## config.mk

```make
export PLATFORM = ihp-sg13g2
export DESIGN_NAME = lm_sm_sequencer_flat
export DESIGN_NICKNAME = d
export VERILOG_FILES = /design/src/rtl/lm_sm_sequencer_pkg.sv /design/src/rtl/lm_sm_sequencer_if.sv /design/src/rtl/lm_sm_sequencer_lsb_prio_enc.sv /design/src/rtl/lm_sm_sequencer.sv /design/src/flat_wrapper.sv
export SDC_FILE = /design/constraint.sdc
export NUM_CORES = 1
export LEC_CHECK = 0
export BUFFER_PORTS_ARGS = -buffer_cell sg13g2_buf_2
export CAP_MARGIN = 20
export CORE_AREA = 25 25 105 108
export DETAILED_ROUTE_END_ITERATION = 7
export DIE_AREA = 0 0 130 133
export PLACE_DENSITY_LB_ADDON = 0.15
export SYNTH_ARGS = -nofsm -noshare
export SYNTH_HDL_FRONTEND = slang
export SYNTH_HIERARCHICAL = 1
export SYNTH_SLANG_ARGS = --single-unit
```

## constraint.sdc

```tcl
create_clock -name clock -period 1.4 [get_ports clock]
set_input_delay 0.21 -clock clock [delete_from_list [all_inputs] [get_ports clock]]
set_output_delay 0.21 -clock clock [all_outputs]
set_load 0.01 [all_outputs]
```

## src/rtl/lm_sm_sequencer_pkg.sv

```systemverilog
// Shared constants and types for the LM/SM micro-op sequencer.
package lm_sm_sequencer_pkg;

  localparam int MASK_W = 8;
  localparam int REG_W  = 3;
  localparam int ADDR_W = 16;

  typedef enum logic {
    IDLE  = 1'b0,
    ISSUE = 1'b1
  } state_t;

  typedef struct packed {
    logic              valid;
    logic [REG_W-1:0]  reg_idx;
    logic [ADDR_W-1:0] addr;
    logic              is_store;
    logic              last;
  } uop_t;

endpackage

```

## src/rtl/lm_sm_sequencer_if.sv

```systemverilog
// Instruction-in / micro-op-out signal bundle between RF stage control and the sequencer.
interface lm_sm_sequencer_if;
  import lm_sm_sequencer_pkg::*;

  logic              start;
  logic              is_store_in;
  logic [MASK_W-1:0] mask_in;
  logic [ADDR_W-1:0] base_addr_in;
  logic              hold;
  logic              flush;
  logic              stall_upstream;
  logic              busy;
  logic              uop_valid;
  logic [REG_W-1:0]  uop_reg;
  logic [ADDR_W-1:0] uop_addr;
  logic              uop_is_store;
  logic              uop_last;

  modport master (
    output start, is_store_in, mask_in, base_addr_in, hold, flush,
    input  stall_upstream, busy, uop_valid, uop_reg, uop_addr, uop_is_store, uop_last
  );

  modport slave (
    input  start, is_store_in, mask_in, base_addr_in, hold, flush,
    output stall_upstream, busy, uop_valid, uop_reg, uop_addr, uop_is_store, uop_last
  );

endinterface

```

## src/rtl/lm_sm_sequencer_lsb_prio_enc.sv

```systemverilog
// Lowest-set-bit priority encoder: index of the lowest set bit and the mask with that bit cleared.
module lsb_prio_enc #(
  parameter int W  = 8,
  parameter int IW = 3
) (
  input  logic [W-1:0]  mask,
  output logic [IW-1:0] idx,
  output logic [W-1:0]  cleared
);

  // mask & (mask - 1) drops exactly the lowest set bit
  assign cleared = mask & (mask - W'(1));

  always_comb begin
    idx = '0;
    for (int i = W - 1; i >= 0; i--) begin
      if (mask[i]) idx = IW'(i);
    end
  end

endmodule

```

## src/rtl/lm_sm_sequencer.sv

```systemverilog
// Expands one LM/SM instruction into per-register micro-ops, stalling upstream until the last issues.
module lm_sm_sequencer
  import lm_sm_sequencer_pkg::*;
(
  input  logic             clock,
  input  logic             reset,
  lm_sm_sequencer_if.slave bus
);

  state_t            state, state_nxt;
  logic [MASK_W-1:0] rem_mask, rem_mask_nxt, cleared;
  logic [ADDR_W-1:0] addr_cnt, addr_cnt_nxt;
  logic              store_q, store_nxt;
  logic [REG_W-1:0]  low_idx;
  logic              is_last;
  logic              stall;
  uop_t              uop;

  lsb_prio_enc #(.W(MASK_W), .IW(REG_W)) u_enc (
    .mask    (rem_mask),
    .idx     (low_idx),
    .cleared (cleared)
  );

  assign is_last = (rem_mask != '0) && (cleared == '0);

  always_ff @(posedge clock or negedge reset) begin
    if (!reset) begin
      state    <= IDLE;
      rem_mask <= '0;
      addr_cnt <= '0;
      store_q  <= 1'b0;
    end else begin
      state    <= state_nxt;
      rem_mask <= rem_mask_nxt;
      addr_cnt <= addr_cnt_nxt;
      store_q  <= store_nxt;
    end
  end

  always_comb begin
    state_nxt    = state;
    rem_mask_nxt = rem_mask;
    addr_cnt_nxt = addr_cnt;
    store_nxt    = store_q;
    uop          = '0;
    stall        = 1'b0;

    case (state)
      IDLE: begin
        // an empty mask is a NOP and passes through without stalling
        stall = bus.start && (bus.mask_in != '0);
        if (stall && !bus.hold && !bus.flush) begin
          rem_mask_nxt = bus.mask_in;
          addr_cnt_nxt = bus.base_addr_in;
          store_nxt    = bus.is_store_in;
          state_nxt    = ISSUE;
        end
      end
      ISSUE: begin
        uop.valid    = 1'b1;
        uop.reg_idx  = low_idx;
        uop.addr     = addr_cnt;
        uop.is_store = store_q;
        uop.last     = is_last;
        stall        = !is_last;
        if (!bus.hold) begin
          rem_mask_nxt = cleared;
          addr_cnt_nxt = addr_cnt + ADDR_W'(1);
          if (is_last) state_nxt = IDLE;
        end
      end
      default: state_nxt = IDLE;
    endcase

    if (bus.flush) begin
      state_nxt    = IDLE;
      rem_mask_nxt = '0;
      uop          = '0;
      stall        = 1'b0;
    end
  end

  // start may be high during reset; keep every output quiet until reset releases
  assign bus.stall_upstream = stall && reset;
  assign bus.busy           = (state == ISSUE);
  assign bus.uop_valid      = uop.valid;
  assign bus.uop_reg        = uop.reg_idx;
  assign bus.uop_addr       = uop.addr;
  assign bus.uop_is_store   = uop.is_store;
  assign bus.uop_last       = uop.last;

endmodule

```

## src/flat_wrapper.sv

```systemverilog
// flat-port wrapper written by rule: the top's interface ports become plain ports
module lm_sm_sequencer_flat import lm_sm_sequencer_pkg::*;
  (clock, reset, bus_start, bus_is_store_in, bus_mask_in, bus_base_addr_in, bus_hold, bus_flush, bus_stall_upstream, bus_busy, bus_uop_valid, bus_uop_reg, bus_uop_addr, bus_uop_is_store, bus_uop_last);
  lm_sm_sequencer_if bus_i ();
  input  logic clock;
  input  logic reset;
  input wire logic [$bits(bus_i.start)-1:0] bus_start;
  input wire logic [$bits(bus_i.is_store_in)-1:0] bus_is_store_in;
  input wire logic [$bits(bus_i.mask_in)-1:0] bus_mask_in;
  input wire logic [$bits(bus_i.base_addr_in)-1:0] bus_base_addr_in;
  input wire logic [$bits(bus_i.hold)-1:0] bus_hold;
  input wire logic [$bits(bus_i.flush)-1:0] bus_flush;
  output wire logic [$bits(bus_i.stall_upstream)-1:0] bus_stall_upstream;
  output wire logic [$bits(bus_i.busy)-1:0] bus_busy;
  output wire logic [$bits(bus_i.uop_valid)-1:0] bus_uop_valid;
  output wire logic [$bits(bus_i.uop_reg)-1:0] bus_uop_reg;
  output wire logic [$bits(bus_i.uop_addr)-1:0] bus_uop_addr;
  output wire logic [$bits(bus_i.uop_is_store)-1:0] bus_uop_is_store;
  output wire logic [$bits(bus_i.uop_last)-1:0] bus_uop_last;
  assign bus_i.start = bus_start;
  assign bus_i.is_store_in = bus_is_store_in;
  assign bus_i.mask_in = bus_mask_in;
  assign bus_i.base_addr_in = bus_base_addr_in;
  assign bus_i.hold = bus_hold;
  assign bus_i.flush = bus_flush;
  assign bus_stall_upstream = bus_i.stall_upstream;
  assign bus_busy = bus_i.busy;
  assign bus_uop_valid = bus_i.uop_valid;
  assign bus_uop_reg = bus_i.uop_reg;
  assign bus_uop_addr = bus_i.uop_addr;
  assign bus_uop_is_store = bus_i.uop_is_store;
  assign bus_uop_last = bus_i.uop_last;
  lm_sm_sequencer u_core (.clock(clock), .reset(reset), .bus(bus_i));
endmodule
```

### Word-level counts from Yosys, hierarchy flattened

Cells that the tools add are included.

| word-level totals | value |
|---|---|
| output and inout port bits | 24 |
| word-level logic and storage cells | 50 |
| input bits | 30 |
| register bits after elaboration | 26 |

| cells by class | value |
|---|---|
| equality and inequality tests | 4 |
| bitwise logic cells | 2 |
| reductions and logical operators | 14 |
| mux-type cells | 24 |
| add/sub/neg operators | 2 |

Operators by type and width:

| cell | number |
|---|---|
| $mux W22 | 2 |
| $mux W16 | 2 |
| $pmux W16 S2 | 1 |
| $mux W3 | 8 |
| $mux W8 | 3 |
| $add A16 B1 Y16 const B | 1 |
| $pmux W8 S2 | 1 |
| $reduce_bool A8 Y1 | 2 |
| $and A8 B8 Y8 | 1 |
| $logic_not A8 Y1 | 1 |
| $sub A8 B1 Y8 const B | 1 |
| $reduce_and A2 Y1 | 3 |
| $logic_and A1 B1 Y1 | 5 |
| $mux W1 | 5 |
| $pmux W1 S2 | 2 |
| $logic_not A1 Y1 | 3 |
| $ne A3 B2 Y1 const B | 1 |
| $ne A3 B3 Y1 const B | 1 |
| $ne A2 B1 Y1 const B | 1 |
| $ne A2 B2 Y1 const B | 1 |
| $not A1 Y1 | 1 |

### Depth between registers and ports, before layout

Gate-level depths: netlist (run 1).

| logic depth | value |
|---|---|
| depth after elaboration | 10 |
| gate-level depth with buffers | 8 |
| gate-level depth less buffers | 7 |

### By module

The synthesis (run 1) kept the hierarchy.

By module, submodules not included:

| module | times used | area each (um^2) | sequential area each (um^2) | cells each |
|---|---|---|---|---|
| lm_sm_sequencer | 1 | 3162.5 | 1273.7 | 226 |
| lsb_prio_enc | 1 | 254.0 | 0.0 | 28 |

### Worst setup path before layout (run 1)

Ideal clock, no wire load.

| timing | value |
|---|---|
| path type | reg2out |
| from | reg u_core.rem_mask[0] |
| to | out bus_stall_upstream |
| path buffers | 0 |
| slack | 0.123 ns |
| arrival time | 1.067 ns |
| data required time | 1.190 ns |
| cell stages (with the launch flop) | 8 |
| cells stage by stage | dfrbpq_1 nor4_2 nand2b_1 and2_1 nor4_1 nand3_1 o21ai_1 a21oi_1 |

| between the ends | value |
|---|---|
| cells in the longest elaborated chain, start to end | 8 |
| elaborated cells between the ends (all ways) | 9 |
| classes of those cells | add/sub (1); mux (2); bitwise (1); reduce/logical (5) |

Ends and longest elaborated chain:

| item | RTL line | RTL |
|---|---|---|
| start, declared | lm_sm_sequencer.sv:11 | `logic [MASK_W-1:0] rem_mask, rem_mask_nxt, cleared;` |
| start signal, assigned | lm_sm_sequencer.sv:35 | `rem_mask <= rem_mask_nxt;` |
| $sub A8 B1 Y8 | lm_sm_sequencer_lsb_prio_enc.sv:12 | `assign cleared = mask & (mask - W'(1));` |
| $and A8 B8 Y8 | lm_sm_sequencer_lsb_prio_enc.sv:12 |  |
| named net u_core.cleared[5] | lm_sm_sequencer.sv:11 |  |
| $logic_not A8 Y1 | lm_sm_sequencer.sv:25 | `assign is_last = (rem_mask != '0) && (cleared == '0);` |
| $logic_and A1 B1 Y1 | lm_sm_sequencer.sv:25 |  |
| $logic_not A1 Y1 | lm_sm_sequencer.sv:66 | `stall = !is_last;` |
| $pmux W1 S2 | lm_sm_sequencer.sv:49 | `case (state)` |
| $mux W1 | lm_sm_sequencer.sv:76 | `if (bus.flush) begin` |
| $logic_and A1 B1 Y1 | lm_sm_sequencer.sv:85 | `assign bus.stall_upstream = stall && reset;` |
| end, declared | flat_wrapper.sv:13 | `output wire logic [$bits(bus_i.stall_upstream)-1:0] bus_stall_upstream;` |

The timed path passes the listed nets, and every way through them passes these cells.

### Worst setup path after layout (run 1)

| timing | value |
|---|---|
| from | reg u_core.rem_mask[3] |
| to | out bus_stall_upstream |

Same word-level chain as after synthesis.

==> impl.org, run 1 <==
** Outcome
- The flow ran to the end, but the final reports show violations.
- Violated checks :: negative setup slack

** Routing
- For this block, the initial DRC count from the detailed router was 142.
- In the final routing, the length of wire on Metal2 measures 4560 um.
- Sum of Metal4 wire segment lengths after detailed routing :: 259 um
- After detailed routing, the average wire length per cell comes to 24.9 um.
- Number of design rule violations left after detail routing :: 0
- After detailed routing, the Metal3 layer carries 3600 um of wire.
- For this run, the detailed router's first-pass iteration total came to 4.
- Wirelength, routed :: 8420 um
- The detail route stage leaves a number of antenna-violating nets equal to 0.
- Via-to-Cell Ratio :: 6.22
- Detailed routing inserted a total of 2101 vias.

** Yosys
- Of the synthesized area, sequential elements account for 0.373.
- Synthesized instance count :: 254
- nor2_1 is the most common cell in the netlist.
- The largest total area in the synthesized netlist belongs to dfrbpq_1.
- Primary FF master, synth :: dfrbpq_1
- Total standard cell area after synthesis :: 3420 um2
- #FFs+latches synth :: 26
- Counting instances in the post-synthesis netlist gives the leading cell types as nor2_1, dfrbpq_1, and2_1, nor3_1, o21ai_1.
- Synthesized area per cell :: 13.5 um2
- The number of different library cells used by synthesis comes to 28.
- The share of synthesized area in the top cell type comes to 0.373.
- In the post-synthesis netlist, the biggest area contributors are dfrbpq_1, nor2_1, a221oi_1.
- Net count after synthesis :: 284
- Warnings, synthesis :: 5

** Pwr
- Total power :: 2.33 mW
- Power density of the placed cells :: 560 nW/um2
- Highest ir drop seen on vdd :: 8.62 mV
- Summed over all cells, the static leakage comes to 150 nW.

** Setup path
- STA classifies the critical path startpoint as a flop.
- STA classifies the critical path endpoint as a primary output.
- STA puts the critical path data arrival time at 1.35 ns.
- Peak per-stage delay on the critical path :: 0.22 ns
- Worst reg2reg setup slack :: -0.02 ns
- The slowest stage of the critical path belongs to the cell nor4_2.
- Walking the worst path, the cells encountered are nor4_2 -> buf_2 -> nor2b_2 -> nor4_2 -> nand3_1 -> o21ai_1 -> a21oi_1 -> buf_2.
- Crit-path max FO :: 4
- Worst EP required :: 1.19 ns
- The worst setup path is of the flop to primary output kind.

** STA
- RSZ-0062 raised after global routing :: yes
- The final hold violation count came to 0.
- Across the routed clock network, the largest skew measured is 0.00747 ns.
- Of the available clock period, the critical path in the final layout requires 1.12.
- Setup violations remaining at the end of the flow were counted as 3.
- Final min period :: 1.56 ns
- Measured against its own limit, the worst slew margin works out to 0.884.
- At the pin with the least slew margin, the transition time is 0.291 ns.
- After layout, the worst setup slack is -0.163 ns.
- Maximum frequency from static timing analysis :: 640 MHz
- Number of max-fanout violations in the final report :: 0
- Setup TNS :: -0.344 ns
- The max-slew violation count is 0.

** Global route
- GRT Resource Usage Total :: 0.0661
- Maximum number of pins on one net before global-route repair :: 9
- Via count of the first global-routing pass :: 2115
- The initial antenna violation count was 0.
- Final global-route overflow total :: 0
- First-pass GRT wire length :: 13100 um

** Die
- Number of tap cells inserted :: 0
- Core Footprint :: 6290 um2
- Starting utilization of the core area :: 0.543
- Die boundary height :: 133 um
- Number of standard-cell rows in the floorplan :: 21
- In this run the horizontal extent of the chip is 130 um.
- The die covers 17300 um2.
- Boundary pin count :: 54

** Clocking
- Counting the buffers created by CTS gives 5.
- The clock passes through at most 2 buffers.
- CTS Hold Buffers Added :: 0
- CTS built an H-tree with a depth of 2.
- Skew-Pair Late Insertion Delay :: 0.20 ns
- CTS clock-pin slew for the worst setup and hold paths :: 0.05 ns
- The tree is rooted in a buf_4.
- Clock tree from TritonCTS :: built
- For this design, the sink count on the clock tree is 26.

** Place
- GP Congestion :: 0.505
- Number of cells after detailed placement :: 328
- Detailed Place HPWL :: 6820 um
- In this run the tool buffered the top-level ports with 53 buffer cells.
- In this run the cell area measured after placement is 4020 um2.

** Flow run
- MaxCap Viol Count :: 0

** Finish
- The area growth from synthesis to layout is 21.8%.
- Proportion of layout cells with a drive suffix above 1 :: 0.225
- Post-layout instance count excluding filler cells :: 338
- Final antenna diode count :: 0
- Once layout is done, the placed cells without fillers occupy 4160 um2.
- In the final design database the tool counted 368 nets.

** Min path
- Worst hold path class :: input port to flop
power by group:
| part | switching (mW) | internal (mW) |
|---|---|---|
| Combinational | 0.350 | 0.284 |
| Sequential | 0.124 | 1.26 |
| Clock | 0.178 | 0.137 |
final cells by class:
cell class | count | area (um2)
timing repair buffer | 94 | 809
clock buffer | 5 | 72.6
inverter | 17 | 92.5
sequential | 26 | 1280
fill | 348 | 2120
multi-input combinational | 193 | 1890
clock inverter | 2 | 10.9
tie | 1 | 7.26
critical path: cells and delay by family (launching register included):
family	cells	cell delay, ns
AOI/OAI and AO/OA	2	0.17
buffers and inverters	2	0.25
DFF	1	0.19
and+or+nand+nor	4	0.55
cells by family (layout without fill, tap and decap cells):
kind of cell,after synthesis,count (layout),share of synthesized area
compound gates,51,51,0.164
buf+inv,34,118,0.0797
flops,26,26,0.373
mux,5,5,0.0266
other cells,1,1,0.00212
simple gates,137,137,0.355
metal layers:
metal	track usage	part of all wire
Metal2	0.177	0.54
Metal3	0.0977	0.43
Metal4	0	0.031
Metal5	0	0
path summary, 6_finish.rpt:
check / startpoint / to / cells past startpoint
setup / recovery: u_core/rem_mask[3]$_DFFE_PN0P_ / bus_stall_upstream / 8
hold / removal: bus_base_addr_in[7] / u_core/addr_cnt[7]$_DFFE_PN0P_ / 3
setup reg to reg: u_core/rem_mask[3]$_DFFE_PN0P_ / u_core/bus.busy$_DFF_PN0_ / 10
hold reg to reg: u_core/store_q$_DFFE_PN0P_ / u_core/store_q$_DFFE_PN0P_ / 1
max in group asynchronous: reset / u_core/addr_cnt[6]$_DFFE_PN0P_ / 3
min in group asynchronous: reset / u_core/addr_cnt[7]$_DFFE_PN0P_ / 1
stage by stage:
stage	utilization	worst slack (ns)	hold WS (ns)
detailed placement	0.639	0.0634	0.313
global route	0.662	-0.244	0.186
CTS	0.660	-0.143	0.181
finish	0.662	-0.163	0.185
global placement	0.639	0.0613	0.309
floorplan	-	0.123	0.298
repair_timing:
item                                    CTS  global route
setup buffers                             2             1
gates cloned                              0             0
resized for setup                         7             3
endpoints found under the setup margin    2             7
pin swaps                                 5             4
placed cells by master, fill, tap and decap left out, types with 2 or more instances in the layout:
| master | count |
|---|---|
| dfrbpq_1 | 25 |
| a221oi_1 | 16 |
| buf_2 | 61 |
| nand2_1 | 10 |
| buf_4 | 5 |
| nand4_1 | 5 |
| nor4_1 | 8 |
| buf_1 | 32 |
| nand2b_1 | 5 |
| mux2_1 | 5 |
| and2_1 | 24 |
| and4_1 | 2 |
| inv_1 | 19 |
| o21ai_1 | 18 |
| nor2b_1 | 2 |
| or2_1 | 2 |
| nor3_1 | 18 |
| nand3_1 | 6 |
| nor2_1 | 47 |
| a21o_1 | 2 |
| a21oi_1 | 13 |
| nor4_2 | 4 |
registers in the layout (all words and copies together), names as in the netlist:
signal / cells
u_core/addr_cnt: 16
u_core/rem_mask: 8
u_core/store_q: 1
u_core/bus.busy: 1
Note: power is estimated with default switching activity, not from simulation.
==> run 2, diff against run 1 <==
RECOVER_POWER = 25   (was default)
==> impl.org, run 2 (same netlist as run 1, synthesis figures left out) <==
** Outcome
- The flow ran to the end, but the final reports show violations.
- Violated checks :: negative setup slack

** STA
- Endpoints failing setup :: 3
- RSZ-0062 raised after global routing :: yes
- Hold Violations, Final :: 0
- The clock arrives with 0.00737 ns of skew.
- The routed design could run at a clock period as short as 1.57 ns.
- Count of final max-slew check failures :: 0
- Number of max-fanout violations in the final report :: 0
- Of the available clock period, the critical path in the final layout requires 1.12.
- Slew of the pin with the lowest slew margin :: 0.284 ns
- Setup slack of the critical path after layout :: -0.166 ns
- Worst slew margin relative to its limit :: 0.887
- Static timing analysis puts the maximum clock frequency at 638 MHz.

** Global route
- GRT Resource Usage Total :: 0.0661
- Initial antenna violation count :: 0
- Maximum number of pins on one net before global-route repair :: 9
- The first global-routing pass estimated 13100 um of wire.
- Via count of the first global-routing pass :: 2115
- Final global-route overflow total :: 0

** Finish
- Layout Area Growth over Synthesis :: 21.7%
- Final antenna diode count :: 0
- In the final layout, the share of cells above drive strength 1 is 0.219.
- Most common cell after layout, fill and taps aside :: buf_2
- The library cells used most frequently in the layout, excluding fill and tap cells, are buf_2, nor2_1, buf_1.
- Largest registers :: u_core/addr_cnt x16, u_core/rem_mask x8
- Measured on the finished design, the core utilization comes to 0.661.
- Flip-flop count of the largest register, all copies and words added :: 16
- Counting flops per register, the top entry is u_core/addr_cnt.
- Number of filler cells placed in the layout :: 349
- Final nets :: 368

** Routing
- Wirelength, routed :: 8430 um
- Post-route antenna net violation count :: 0
- The routed layout has 2102 vias.
- Dividing the detail-routed wire length by the instance count gives 24.9 um.
- Detailed-router iteration count before antenna repair :: 4
- Drt initial violations :: 152
- Via-to-Cell Ratio :: 6.22
- In the routed design, unresolved DRC markers number 0.

** Setup path
- The critical path is of the flop to primary output type.
- Critical Path AT :: 1.36 ns
- The worst setup path is captured at a primary output.
- Reg2Reg Capture Point :: u_core/bus.busy$_DFF_PN0_
- The startpoint identified for the worst register-to-register timing path is u_core/rem_mask[3]$_DFFE_PN0P_.
- Critical path launch point :: u_core/rem_mask[3]$_DFFE_PN0P_
- The worst register-to-register path has a depth of 10.
- Data on the critical path is required at its endpoint by 1.19 ns.
- Setup slack on the worst reg-to-reg path comes out at -0.02 ns.
- The worst setup path is launched from a flop.
- Along the worst path, the maximum fanout reaches 4.

** Min path
- The worst hold path belongs to the class input port to flop.
- The startpoint identified for the worst hold timing path is bus_base_addr_in[7].
- Instance count along the most critical hold path :: 3
- The worst hold path terminates at u_core/addr_cnt[7]$_DFFE_PN0P_.

** Clocking
- Clock Root Buffer :: buf_4
- CTS clock-pin slew for the worst setup and hold paths :: 0.05 ns
- Clock buffer count from CTS :: 5
- The clock reaches the later pin of the worst-skew pair after 0.20 ns.
- The clock passes through at most 2 buffers.
- Clock tree from TritonCTS :: built
- Clock sink total :: 26
- CTS Hold Buffers Added :: 0
- H-tree level count :: 2

** Flow run
- MaxCap Viol Count :: 0

** Die
- Die boundary height :: 133 um
- Core Footprint :: 6290 um2
- Number of tap cells inserted :: 0
- Number of standard-cell rows in the floorplan :: 21
- Die Wd :: 130 um
- 54 I/O pins were placed.
- The die covers 17300 um2.
- Starting utilization of the core area :: 0.543

** Pwr
- Total power for the finished layout comes to 2.33 mW.
- In this run the power density over the cells is 560 nW/um2.
- Lkg Pwr :: 150 nW
- VDD sags by at most 8.65 mV.

** Place
- GP Congestion :: 0.505
- Detailed placement finished with a half-perimeter wire length of 6820 um.
- OpenSTA, run right after detailed placement, puts the worst setup slack at 0.0634 ns.
- Port buffering added 53 buffers.
==> run 2: worst max-delay path by stage <==
stage	to	slack, ns	cells after the start
global placement	bus_uop_last	0.06	8
CTS	bus_stall_upstream	-0.14	8
finish	bus_stall_upstream	-0.17	8
detailed placement	bus_uop_last	0.06	8
floorplan	bus_stall_upstream	0.12	7
global route	bus_uop_last	-0.24	8
==> run 2: timing repair <==
action | in CTS | in global routing
setup buffers | 2 | 1
cloned | 0 | 0
pin swaps | 5 | 4
setup endpoints to repair | 2 | 7
gates resized for setup | 7 | 3
==> run 2: cell type report <==
cell class                      count  area (um2)  share of cell area
Clock inverter                      2        10.9             0.00262
Inverter                           17        92.5              0.0223
Tie cell                            1        7.26             0.00175
Clock buffer                        5        72.6              0.0175
Multi-Input combinational cell    193        1890               0.455
Timing Repair Buffer               94         806               0.194
Sequential cell                    26        1280               0.307
==> run 2: metrics by stage <==
stage	area (um2)	instances	hold WS [ns]	TNS [ns]
after floorplan	3420	254	0.298	0
after global placement	4020	328	0.309	0
after detailed placement	4020	328	0.313	0
after CTS	4150	337	0.181	-0.273
after global routing	4160	338	0.186	-0.600
final	4160	338	0.185	-0.351
==> run 2: worst max-delay path: stages, from the launching register on <==
cell      delay (ns)
dfrbpq_1        0.19
nor4_2          0.22
buf_2           0.15
nor2b_2         0.04
nor4_2          0.14
nand3_1         0.15
o21ai_1         0.12
a21oi_1         0.05
buf_2           0.10
==> run 2: per-layer routing <==
| layer | global-route usage | vias up | wire length [um] |
|---|---|---|---|
| Metal1 | - | 1080 | - |
| Metal2 | 0.177 | 961 | 4520 |
| Metal3 | 0.0977 | 61 | 3600 |
| Metal4 | 0 | 0 | 313 |
| Metal5 | 0 | - | 0 |
==> run 2: where the power goes <==
part	switching, mW	total [mW]	internal, mW
clock	0.178	0.315	0.137
sequential	0.124	1.38	1.26
combinational	0.350	0.634	0.284
total	0.653	2.33	1.68
==> run 3, diff against run 2 <==
PLACE_DENSITY_LB_ADDON = 0.1   (was 0.15)
==> impl.org, run 3 (same netlist as run 1, synthesis figures left out) <==
** Outcome
- Status :: finished, violations left
- The final reports fail on negative setup slack.

** Setup path
- Measured in cells, the most critical reg-to-reg path has a length of 8.
- STA puts the critical path data arrival time at 1.33 ns.
- Kind of launch point of the worst setup path :: flop
- Cell family with the largest share of critical-path delay :: simple AND/OR/NAND/NOR gates
- Crit. End Element :: primary output
- Worst EP required :: 1.19 ns
- Critical path depth in cells :: 7
- In this run the critical register-to-register path is captured at u_core/bus.busy$_DFF_PN0_.
- The startpoint identified for the worst register-to-register timing path is u_core/rem_mask[0]$_DFFE_PN0P_.
- Along the worst path, the maximum fanout reaches 4.
- Worst setup path class :: flop to primary output
- Peak per-stage delay on the critical path :: 0.22 ns
- Cell with the biggest individual delay on the critical path :: nor4_2
- The number of buffers and inverters on the critical path is 1.
- Across all register-to-register paths, the minimum setup slack is 0.06 ns.
- Cell breakdown of the critical path :: nor4_2 -> a21oi_1 -> nor4_2 -> nand3_1 -> o21ai_1 -> a21oi_1 -> buf_2

** Finish
- Number of filler cells placed in the layout :: 340
- Leaving out fill and tap cells, the most frequent cell in the layout is buf_2.
- The finished layout holds 339 standard cells, fillers aside.
- Largest registers :: u_core/addr_cnt x16, u_core/rem_mask x8
- Area of the multi-input gates :: 1890 um2
- Across the whole layout, storage elements account for 1280 um2.
- More flip-flops sit in one register than any other, and that register is u_core/addr_cnt.
- Once layout is complete, the utilization of the core stands at 0.663.
- Final antenna diode count :: 0
- At the end of the flow, the number of nets in the layout was 369.
- The finished cells cover 4170 um2.
- Top library cells by usage in the layout, fill and taps aside :: buf_2, nor2_1, buf_1
- Layout Area Growth over Synthesis :: 22.0%
- Proportion of layout cells with a drive suffix above 1 :: 0.224
- Flip-flop count of the largest register, all copies and words added :: 16

** Pwr
- Of the total power, the share spent switching nets is 0.278.
- Lkg Pwr :: 153 nW
- In this run the power density over the cells is 557 nW/um2.
- Clock group share of total power :: 0.131
- The design draws 2.32 mW.
- Comb power frac :: 0.273
- Net switching component of the power :: 644 uW
- Of the total power, registers draw 0.596.
- Highest ir drop seen on vdd :: 5.76 mV
- Internal power summed over all cells :: 1.68 mW

** STA
- Final Cycle Share :: 1.10
- The max-slew violation count was 0.
- Final min period :: 1.54 ns
- The max-fanout violation count came to 0.
- For this run, the top clock speed supported by timing is 651 MHz.
- At the pin with the least slew margin, the transition time is 0.429 ns.
- RSZ-0062 raised after global routing :: yes
- Measured against its own limit, the worst slew margin works out to 0.829.
- Hold Violations, Final :: 0
- Setup slack on the critical path of the routed design comes to -0.136 ns.
- Setup TNS :: -0.270 ns
- Across all hold checks on the routed design, the worst slack comes to 0.189 ns.
- Setup violations remaining at the end of the flow were counted as 2.
- The clock arrives with 0.00984 ns of skew.

** Routing
- The detail route stage leaves a number of antenna-violating nets equal to 0.
- Wirelength, routed :: 8490 um
- In the routed design, unresolved DRC markers number 0.
- Detailed-router iteration count before antenna repair :: 4
- Via-to-Cell Ratio :: 6.11
- The detailed router finished its first iteration with 191 violations.
- Via count :: 2071
- Dividing the detail-routed wire length by the instance count gives 25.0 um.

** Place
- Once detailed placement completed, the half-perimeter wirelength came to 6820 um.
- Once placement completed, the tool counted placed cells totaling 326.
- Prior to clock tree synthesis, the placed netlist has a worst setup slack of 0.0602 ns.
- At the end of routability-driven placement, the weighted congestion stood at 0.483.
- The placed instances occupy a cell area of 4000 um2.
- Port buffering added 53 buffers.

** Die
- The initial utilization of the core area, before any placement, comes to 0.543.
- Die Wd :: 130 um
- Boundary pin count :: 54
- Core Footprint :: 6290 um2
- After floorplanning, the core was divided into 21 placement rows.
- Die boundary height :: 133 um
- The floorplan step defined a die boundary enclosing 17300 um2.
- Number of tap cells inserted :: 0

** Min path
- The worst hold path passes through 3 cells.
- Worst hold path class :: input port to flop
- Beginning of the worst hold path :: bus_base_addr_in[9]
- Hold-critical path endpoint :: u_core/addr_cnt[9]$_DFFE_PN0P_

** Global route
- Metal3 demand-to-capacity share in global routing :: 0.0931
- Via count of the first global-routing pass :: 2037
- Initial antenna violation count :: 0
- First-pass GRT wire length :: 13200 um
- Metal4 routing resource usage after global routing :: 0.00586
- Global routing finished with a remaining overflow of 0.
- Entering global routing, the biggest net connects 9 pins.
- Metal2 Use GR :: 0.178
- Across every metal layer, demand over resource in global routing totals 0.0663.
- Grt peak-use layer :: Metal2

** Clocking
- CTS placed an instance of buf_4 at the clock tree root.
- Counting every sink on the clock net gives 26.
- The H-tree was split into 2 levels.
- TritonCTS built the clock tree.
- In this run, CTS created clock tree buffers numbering 5.
- Counting along the longest clock path gives a buffer depth of 2.
- Clock latency on the worst-skew pair, taken at its later pin, is 0.20 ns.
- CTS clock-pin slew for the worst setup and hold paths :: 0.05 ns

** Flow run
- Across the run, the number of max-cap violations was 0.
## run 3: worst min-delay path: cells and delay by family
kind	cells	cell delay (ns)
AOI/OAI and AO/OA	1	0.04
and+or+nand+nor	1	0.06
buffers and inverters	1	0.06
## run 3: worst max path at each step
stage                     slack, ns                           start                 end
after floorplan                0.12  u_core/rem_mask[0]$_DFFE_PN0P_  bus_stall_upstream
after global placement         0.07  u_core/rem_mask[1]$_DFFE_PN0P_        bus_uop_last
after detailed placement       0.06  u_core/rem_mask[0]$_DFFE_PN0P_        bus_uop_last
after CTS                     -0.13  u_core/rem_mask[2]$_DFFE_PN0P_  bus_stall_upstream
after global routing          -0.29  u_core/rem_mask[0]$_DFFE_PN0P_  bus_stall_upstream
final                         -0.14  u_core/rem_mask[0]$_DFFE_PN0P_  bus_stall_upstream
## run 3: cell type report
type | instances | area share
tie cells | 1 | 0.00174
multi-input cells | 193 | 0.454
clock inverters | 2 | 0.00261
flip-flops and latches | 26 | 0.306
clock buffers | 5 | 0.0174
repair buffers | 95 | 0.195
inverters | 17 | 0.0222
## run 3: power by group through the flow
stage | clock, mW | combinational (mW) | sequential, mW
2_1_floorplan | 0 | 0.411 | 1.37
3_3_place_gp | 0 | 0.592 | 1.39
3_5_place_dp | 0 | 0.604 | 1.39
4_1_cts | 0.308 | 0.630 | 1.38
5_1_grt | 0.341 | 0.706 | 1.41
6_report | 0.305 | 0.633 | 1.38
## run 3: layer usage
metal	up-vias	wire (um)	part of all wire
Metal5	-	0	0
Metal4	0	498	0.059
Metal3	76	3450	0.41
Metal2	916	4540	0.53
Metal1	1079	-	-
## run 3: timing repair
action / CTS / global route
setup buffers: 11 / 1
hold buffers: 0 / 0
endpoints found under the hold margin: 0 / 0
gates cloned: 0 / 0
setup endpoints to repair: 2 / 6
gates resized for setup: 7 / 4
pin swaps: 5 / 5
